**src/rtl/uart_tx_if.sv**
```systemverilog
// Parallel-side request bundle and serial-side status for the UART transmitter.
interface uart_tx_if #(
  parameter int Data_width = 8
);
  logic [Data_width-1:0] P_DATA;
  logic                  Data_Valid;
  logic                  PAR_EN;
  logic                  PAR_TYP;
  logic                  TX_OUT;
  logic                  busy;

  modport master (
    output P_DATA,
    output Data_Valid,
    output PAR_EN,
    output PAR_TYP,
    input  TX_OUT,
    input  busy
  );

  modport slave (
    input  P_DATA,
    input  Data_Valid,
    input  PAR_EN,
    input  PAR_TYP,
    output TX_OUT,
    output busy
  );
endinterface

```
**src/rtl/uart_tx.sv**
```systemverilog
// UART frame serialiser (start, data LSB-first, optional parity, stop); start bit on the cycle after acceptance.
// No queuing: requests seen while busy are dropped, at least one idle-high cycle separates frames.
module uart_tx #(
  parameter int Data_width = 8
) (
  input  logic       CLK,
  input  logic       RST,
  uart_tx_if.slave   bus
);
  localparam int CW = $clog2(Data_width);
  localparam logic [CW-1:0] LAST = CW'(Data_width - 1);

  typedef enum logic [2:0] {IDLE, START, DATA, PARITY, STOP} state_t;

  state_t                state, state_nxt;
  logic [CW-1:0]         cnt, cnt_nxt;
  logic [Data_width-1:0] data_reg;
  logic                  par_en_reg;
  logic                  par_typ_reg;
  logic                  par_bit;
  logic                  accept;
  logic                  tx_nxt, busy_nxt;
  logic                  tx_out_r, busy_r;

  assign accept  = (state == IDLE) && bus.Data_Valid;
  assign par_bit = par_typ_reg ? ~^data_reg : ^data_reg;

  // Outputs decode the next state so the registered line tracks the active state.
  always_comb begin
    state_nxt = state;
    cnt_nxt   = cnt;
    tx_nxt    = 1'b1;
    busy_nxt  = 1'b1;
    case (state)
      IDLE:   if (bus.Data_Valid) state_nxt = START;
      START: begin
        cnt_nxt   = '0;
        state_nxt = DATA;
      end
      DATA: begin
        if (cnt == LAST) state_nxt = par_en_reg ? PARITY : STOP;
        else             cnt_nxt   = cnt + CW'(1);
      end
      PARITY: state_nxt = STOP;
      STOP:   state_nxt = IDLE;
      default: state_nxt = IDLE;
    endcase

    case (state_nxt)
      IDLE:    busy_nxt = 1'b0;
      START:   tx_nxt   = 1'b0;
      DATA:    tx_nxt   = data_reg[cnt_nxt];
      PARITY:  tx_nxt   = par_bit;
      default: tx_nxt   = 1'b1;
    endcase
  end

  always_ff @(posedge CLK) begin
    if (!RST) begin
      state       <= IDLE;
      cnt         <= '0;
      data_reg    <= '0;
      par_en_reg  <= 1'b0;
      par_typ_reg <= 1'b0;
      tx_out_r    <= 1'b1;
      busy_r      <= 1'b0;
    end else begin
      state    <= state_nxt;
      cnt      <= cnt_nxt;
      tx_out_r <= tx_nxt;
      busy_r   <= busy_nxt;
      if (accept) begin
        data_reg    <= bus.P_DATA;
        par_en_reg  <= bus.PAR_EN;
        par_typ_reg <= bus.PAR_TYP;
      end
    end
  end

  assign bus.TX_OUT = tx_out_r;
  assign bus.busy   = busy_r;
endmodule

```
**src/flat_wrapper.sv**
```systemverilog
// flat-port wrapper written by rule: the top's interface ports become plain ports
module uart_tx_flat 
#(
  parameter int Data_width = 8
)
  (CLK, RST, bus_P_DATA, bus_Data_Valid, bus_PAR_EN, bus_PAR_TYP, bus_TX_OUT, bus_busy);
  uart_tx_if #(.Data_width(Data_width)) bus_i ();
  input  logic CLK;
  input  logic RST;
  input wire logic [$bits(bus_i.P_DATA)-1:0] bus_P_DATA;
  input wire logic [$bits(bus_i.Data_Valid)-1:0] bus_Data_Valid;
  input wire logic [$bits(bus_i.PAR_EN)-1:0] bus_PAR_EN;
  input wire logic [$bits(bus_i.PAR_TYP)-1:0] bus_PAR_TYP;
  output wire logic [$bits(bus_i.TX_OUT)-1:0] bus_TX_OUT;
  output wire logic [$bits(bus_i.busy)-1:0] bus_busy;
  assign bus_i.P_DATA = bus_P_DATA;
  assign bus_i.Data_Valid = bus_Data_Valid;
  assign bus_i.PAR_EN = bus_PAR_EN;
  assign bus_i.PAR_TYP = bus_PAR_TYP;
  assign bus_TX_OUT = bus_i.TX_OUT;
  assign bus_busy = bus_i.busy;
  uart_tx #(.Data_width(Data_width)) u_core (.CLK(CLK), .RST(RST), .bus(bus_i));
endmodule
```
**config.mk**
```make
export PLATFORM = asap7
export DESIGN_NAME = uart_tx_flat
export DESIGN_NICKNAME = d
export VERILOG_FILES = /design/src/rtl/uart_tx_if.sv /design/src/rtl/uart_tx.sv /design/src/flat_wrapper.sv
export SDC_FILE = /design/constraint.sdc
export NUM_CORES = 1
export LEC_CHECK = 0
export BUFFER_PORTS_ARGS = -buffer_cell BUFx2_ASAP7_75t_R
export CORE_ASPECT_RATIO = 0.6
export CORE_MARGIN = 1
export CORE_UTILIZATION = 50
export CORNER = BC
export CTS_CLUSTER_SIZE = 20
export DETAILED_ROUTE_END_ITERATION = 12
export PLACE_DENSITY_LB_ADDON = 0.05
export SYNTH_ARGS = -nofsm -noshare
export SYNTH_HDL_FRONTEND = slang
export SYNTH_SLANG_ARGS = --single-unit
```
**constraint.sdc**
```tcl
# times in ps, capacitances in fF
create_clock -name CLK -period 220 [get_ports CLK]
set_input_delay 33 -clock CLK [delete_from_list [all_inputs] [get_ports CLK]]
set_output_delay 33 -clock CLK [all_outputs]
set_load 2 [all_outputs]
```
# ---- Word-level counts from Yosys, hierarchy flattened
# Cells that the tools add are included.
# Widths: inputs -> output; s select.
dict set report totals {
  word_cells 32
  output_inout_bits 2
  in_bits 13
  register_bits 18
}
dict set report classes {
  n_reduce_logical 5
  n_addsub 1
  order_cmp 1
  n_mux 11
  n_eq_ne 7
}
# op n
set op_table {}
lappend op_table {{$eq 3x2->1 const B} 4}
lappend op_table {{$mux 3} 4}
lappend op_table {{$pmux 3 s4} 1}
lappend op_table {{$reduce_xnor 8->1} 1}
lappend op_table {{$reduce_xor 8->1} 1}
lappend op_table {{$eq 3x1->1 const B} 2}
lappend op_table {{$logic_not 3->1} 2}
lappend op_table {{$pmux 3 s2} 1}
lappend op_table {{$lt 3x4->1 const B} 1}
lappend op_table {{$add 3x1->3 const B} 1}
lappend op_table {{$bmux 1 s3} 1}
lappend op_table {{$eq 3x3->1 const B} 1}
lappend op_table {{$mux 1} 3}
lappend op_table {{$pmux 1 s3} 1}
lappend op_table {{$logic_and 1x1->1} 1}

# ---- Longest topological paths before layout
dict set report depth {
  ltp_word 6
  mapped_depth 7
  mapped_depth_nobuf 6
}

# ---- Least setup slack after synthesis
# Ideal clock, no wire load.
dict set report synth_path {
  path_type {register -> register}
  startpoint {register u_core.cnt[2]}
  endpoint {register u_core.tx_out_r, in the netlist u_core.bus.TX_OUT}
  path_buffers 0
  path_stages_with_launch 7
  required_ps 210.9
  setup_time_ps 9.1
  synth_period_minus_slack_ps 189.9
  slack_ps 30.1
  t_arrival_ps 180.8
  cell_sequence {DFFHQNx1 AND2x2 AND5x2 OR3x2 AOI221x1 OR5x1 AO221x2}
}
dict set report synth_between {
  elab_chain_cells 6
  word_cells_on_any_way 12
  cone_classes {add/sub (1); eq/ne (4); mux (7)}
}
# item line_no
set synth_rtl {}
lappend synth_rtl {{start: declaration} uart_tx.sv:16} ;# logic [CW-1:0] cnt, cnt_nxt;
lappend synth_rtl {{start signal: assignment} uart_tx.sv:69} ;# cnt <= cnt_nxt;
lappend synth_rtl {{$add 3x1->3 or $eq 3x3->1 (tied branches)} {uart_tx.sv:42, uart_tx.sv:41}}
lappend synth_rtl {{$mux 3} uart_tx.sv:41} ;# if (cnt == LAST) state_nxt = par_en_reg ? PARITY : STOP;
lappend synth_rtl {{$pmux 3 s2} uart_tx.sv:34} ;# case (state)
lappend synth_rtl {{$bmux 1 s3} uart_tx.sv:52} ;# DATA: tx_nxt = data_reg[cnt_nxt];
lappend synth_rtl {{$mux 1 (implied by the code)} uart_tx.sv:52}
lappend synth_rtl {{$pmux 1 s3 *} uart_tx.sv:49} ;# case (state_nxt)
lappend synth_rtl {{end signal: assignment} uart_tx.sv:70} ;# tx_out_r <= tx_nxt;
lappend synth_rtl {{end: declaration} uart_tx.sv:23} ;# logic tx_out_r, busy_r;
# Mark *: on every way between the ends. The rest lies on a longest branch, timed or not. The select of a mux whose other input is x is not followed.
# A chain may end at the register's enable or synchronous reset.

# ---- Worst setup path after layout
# Same ends and word-level chain as after synthesis.

==> metrics.txt <==
# TYPE chip_impl_metric gauge
chip_impl_metric{name="synth.avg_cell_area",unit="sq um"} 0.133
chip_impl_info{name="cp-start-kind",value="flop"} 1
chip_impl_metric{name="clock-skew-final",unit="ps"} 2.73
chip_impl_metric{name="die-height",unit="microns"} 6.59
chip_impl_metric{name="route.detailed.drc",unit=""} 0
chip_impl_metric{name="clock_path_buffers",unit=""} 2
chip_impl_info{name="clock_tree_from_tritoncts",value="done"} 1
chip_impl_info{name="cts.root.buffer_cell",value="BUFx2_ASAP7_75t_R"} 1
chip_impl_metric{name="drt-wirelength-per-cell",unit="microns"} 1.72
chip_impl_metric{name="n_diodes",unit=""} 0
chip_impl_metric{name="clock_latency",unit="ps"} 35
chip_impl_metric{name="finalNetCount",unit=""} 162
chip_impl_metric{name="fin_setup_tns",unit="ps"} 0
chip_impl_metric{name="ctsResizeCount",unit=""} 0
chip_impl_metric{name="vdd_drop_max",unit="V"} 0.00295
chip_impl_metric{name="routed-via-count",unit=""} 1262
chip_impl_info{name="synth_top_cells_by_count",value="18 x DFFHQNx1_ASAP7_75t_R, 12 x NAND2x1_ASAP7_75t_R, 10 x AND2x2_ASAP7_75t_R, 10 x OA211x2_ASAP7_75t_R, 9 x INVx1_ASAP7_75t_R"} 1
chip_impl_metric{name="postCtsSetupRepairBufs",unit=""} 0
chip_impl_info{name="min_path_type",value="input port to flop"} 1
chip_impl_metric{name="post_synth_instance_area",unit="sq um"} 17.6
chip_impl_info{name="yosys.cell_count.top_type",value="DFFHQNx1_ASAP7_75t_R"} 1
chip_impl_info{name="critical_path_type",value="flop to flop"} 1
chip_impl_metric{name="globalplace.congestion",unit=""} 0.524
chip_impl_metric{name="layout-area-overhead-vs-synth",unit="%"} 10.7
chip_impl_metric{name="worst_setup_hold_path_clk_slew",unit="ps"} 25
chip_impl_info{name="setup_repair_after_global_routing_missed_its_margin",value="no"} 1
chip_impl_metric{name="first_pass_grt_wire_length",unit="microns"} 538
chip_impl_metric{name="grt_usage",unit="%"} 6.79
chip_impl_metric{name="period_share",unit="%"} 92.1
chip_impl_metric{name="cts.sinks",unit=""} 18
chip_impl_metric{name="ys.warnings.count",unit=""} 1
chip_impl_metric{name="route.detailed.vias_per_inst",unit=""} 7.01
chip_impl_metric{name="synth-seq-area-share",unit="%"} 29.9
chip_impl_info{name="top_reg_cell_synth",value="DFFHQNx1_ASAP7_75t_R"} 1
chip_impl_metric{name="syn_inst",unit=""} 132
chip_impl_metric{name="cts_inserted_buffers",unit=""} 3
chip_impl_metric{name="dr.first_iter.drc_count",unit=""} 23
chip_impl_metric{name="netlist-cell-type-count",unit=""} 34
chip_impl_metric{name="antenna_left",unit=""} 0
chip_impl_metric{name="largest_reg_flops",unit=""} 8
chip_impl_metric{name="critical_path_peak_fanout",unit=""} 9
chip_impl_metric{name="holdBufCountCts",unit=""} 0
chip_impl_metric{name="drt_wl_total",unit="microns"} 310
chip_impl_info{name="timing.critical_path.to_type",value="flop"} 1
chip_impl_metric{name="place.detailed.hpwl",unit="microns"} 240
chip_impl_info{name="yosys.area.top_type",value="DFFHQNx1_ASAP7_75t_R"} 1
chip_impl_metric{name="timing.final.hold_violations",unit=""} 0
chip_impl_metric{name="setup_viol_count_final",unit=""} 0
chip_impl_metric{name="required_time_of_the_critical_path",unit="ps"} 255
chip_impl_metric{name="finalWorstPathRequiredPeriod",unit="ps"} 203
chip_impl_info{name="run_status",value="finished clean"} 1
chip_impl_metric{name="initial_core_util",unit="%"} 53.5
chip_impl_metric{name="drt_first_pass_iters",unit=""} 4
chip_impl_metric{name="grt_pass1_vias",unit=""} 1200
chip_impl_metric{name="std_cell_rows",unit=""} 16
chip_impl_metric{name="routed-wl-m3",unit="microns"} 135
chip_impl_metric{name="portBuffers",unit=""} 14
chip_impl_metric{name="synth_top_area_share",unit="%"} 29.9
chip_impl_metric{name="synth_fp_nets",unit=""} 145
chip_impl_metric{name="timing.fmax",unit="GHz"} 4.93
chip_impl_metric{name="max_slew_margin",unit="%"} 80.1
chip_impl_metric{name="final-max-slew-violation-count",unit=""} 0
chip_impl_metric{name="grt_start_max_net_pins",unit=""} 20
chip_impl_metric{name="synth_seq_cells",unit=""} 18
chip_impl_metric{name="final_layout_size_suffix_gt1_share",unit="%"} 49.3
chip_impl_metric{name="htreeDepth",unit=""} 1
chip_impl_metric{name="power.static_leakage",unit="nW"} 12.5
chip_impl_metric{name="cp.arrival",unit="ps"} 238
chip_impl_info{name="netlist_top_cells_area",value="DFFHQNx1_ASAP7_75t_R 30%, OA211x2_ASAP7_75t_R 6.6%, XNOR2x2_ASAP7_75t_R 6.4%"} 1
chip_impl_metric{name="design.die.area",unit="sq um"} 63.7
chip_impl_metric{name="async_set_reset_flop_share_out_of_synthesis",unit="%"} 0
chip_impl_metric{name="grt.overflow.total",unit=""} 0
chip_impl_metric{name="transition_time_at_the_pin_with_the_least_slew_margin",unit="ps"} 63.5
chip_impl_metric{name="die_w",unit="microns"} 9.66
chip_impl_metric{name="total_core_area",unit="sq um"} 32.9
chip_impl_metric{name="io_pins",unit=""} 15
chip_impl_metric{name="worst_hold_slack",unit="ps"} 15.7
chip_impl_metric{name="wl_m2",unit="microns"} 131
chip_impl_metric{name="m4_wirelength",unit="microns"} 37
chip_impl_metric{name="power.density",unit="nW/um^2"} 16900
chip_impl_metric{name="max-cap-violations",unit=""} 0
==> final cells by class <==
type | instances | area, sq um
inverters | 13 | 0.642
repair buffers | 21 | 1.63
multi-input cells | 92 | 10.7
fillers | 174 | 13.4
well taps | 32 | 0.933
flip-flops and latches | 18 | 5.25
clock buffers | 4 | 0.335
==> cells in the final DEF (no fill, tap or decap) <==
cell,synthesis,layout
OR4x1_ASAP7_75t_R,5,5
BUFx4f_ASAP7_75t_R,1,1
OR3x1_ASAP7_75t_R,2,2
OA31x2_ASAP7_75t_R,2,2
NOR2x1_ASAP7_75t_R,5,5
AO31x2_ASAP7_75t_R,1,1
BUFx3_ASAP7_75t_R,2,7
AND5x2_ASAP7_75t_R,1,1
AOI211x1_ASAP7_75t_R,2,2
AO21x1_ASAP7_75t_R,2,2
OR2x2_ASAP7_75t_R,3,3
AND4x1_ASAP7_75t_R,4,4
AOI221x1_ASAP7_75t_R,2,2
OR5x1_ASAP7_75t_R,4,4
INVx1_ASAP7_75t_R,9,9
DFFHQNx1_ASAP7_75t_R,18,18
OA211x2_ASAP7_75t_R,10,10
XOR2x2_ASAP7_75t_R,1,1
INVx3_ASAP7_75t_R,1,1
AO221x2_ASAP7_75t_R,1,1
XNOR2x2_ASAP7_75t_R,7,7
XNOR2x1_ASAP7_75t_R,1,1
AOI21x1_ASAP7_75t_R,1,1
AND5x1_ASAP7_75t_R,1,1
OAI21x1_ASAP7_75t_R,4,4
INVx2_ASAP7_75t_R,3,3
OA21x2_ASAP7_75t_R,7,7
AND2x2_ASAP7_75t_R,10,10
BUFx2_ASAP7_75t_R,2,17
NAND2x1_ASAP7_75t_R,12,12
OR3x2_ASAP7_75t_R,1,1
AND3x1_ASAP7_75t_R,2,2
AO32x1_ASAP7_75t_R,1,1
==> through the flow <==
| step | total power [W] | setup WS (ps) | instance area [sq um] | utilization (%) | instances |
|---|---|---|---|---|---|
| after floorplan | 0.000249 | 30.1 | 17.6 | - | 132 |
| after global placement | 0.000260 | 17.8 | 19.1 | 58.2 | 176 |
| after detailed placement | 0.000261 | 14.3 | 19.1 | 58.2 | 176 |
| after CTS | 0.000329 | 18.1 | 19.5 | 59.2 | 180 |
| after global routing | 0.000338 | 12.6 | 19.5 | 59.2 | 180 |
| final | 0.000328 | 17.3 | 19.5 | 59.2 | 180 |
==> where the power goes <==
group          internal [W]  total (W)  leakage [nW]  switching, W
combinational     0.0000642   0.000110          9.39     0.0000454
sequential         0.000137   0.000147          2.89     0.0000101
clock             0.0000295  0.0000717         0.217     0.0000422
==> cell families after synthesis <==
logic type      count (synthesis)  share of synthesized area [%]
simple gates                   50                           27.7
compound gates                 33                           24.7
buf+inv                        22                           9.45
flops                          18                           29.9
xor+xnor                        9                           8.29
==> final timing paths <==
kind                                                        end  slack [ps]  cells past startpoint                      startpoint
worst min-delay path            u_core.data_reg[2]$_SDFFE_PN0P_          16                      2                   bus_P_DATA[2]
worst max register to register     u_core.bus.TX_OUT$_SDFF_PN1_          17                      6        u_core.cnt[2]$_SDFF_PN0_
worst max-delay path               u_core.bus.TX_OUT$_SDFF_PN1_          17                      6        u_core.cnt[2]$_SDFF_PN0_
worst min register to register   u_core.par_en_reg$_SDFFE_PN0P_          58                      2  u_core.par_en_reg$_SDFFE_PN0P_
==> per-layer routing <==
metal | part of all wire, % | GRT usage (%) | up-vias
M2 | 42 | 17.1 | 663
M7 | 0 | 0 | -
M4 | 12 | 2.93 | 11
M3 | 44 | 11.8 | 88
M1 | - | - | 500
M6 | 0 | 0 | 0
M5 | 1.9 | 1.41 | 0
==> critical path: stages (launching register included) <==
cell and delay [ps]:
DFFHQNx1_ASAP7_75t_R 60, AND2x2_ASAP7_75t_R 23, AND5x2_ASAP7_75t_R 30, OR3x2_ASAP7_75t_R 18, AOI221x1_ASAP7_75t_R 15, OR5x1_ASAP7_75t_R 33, AO221x2_ASAP7_75t_R 24
No activity file was read; power rests on OpenSTA's default activity.
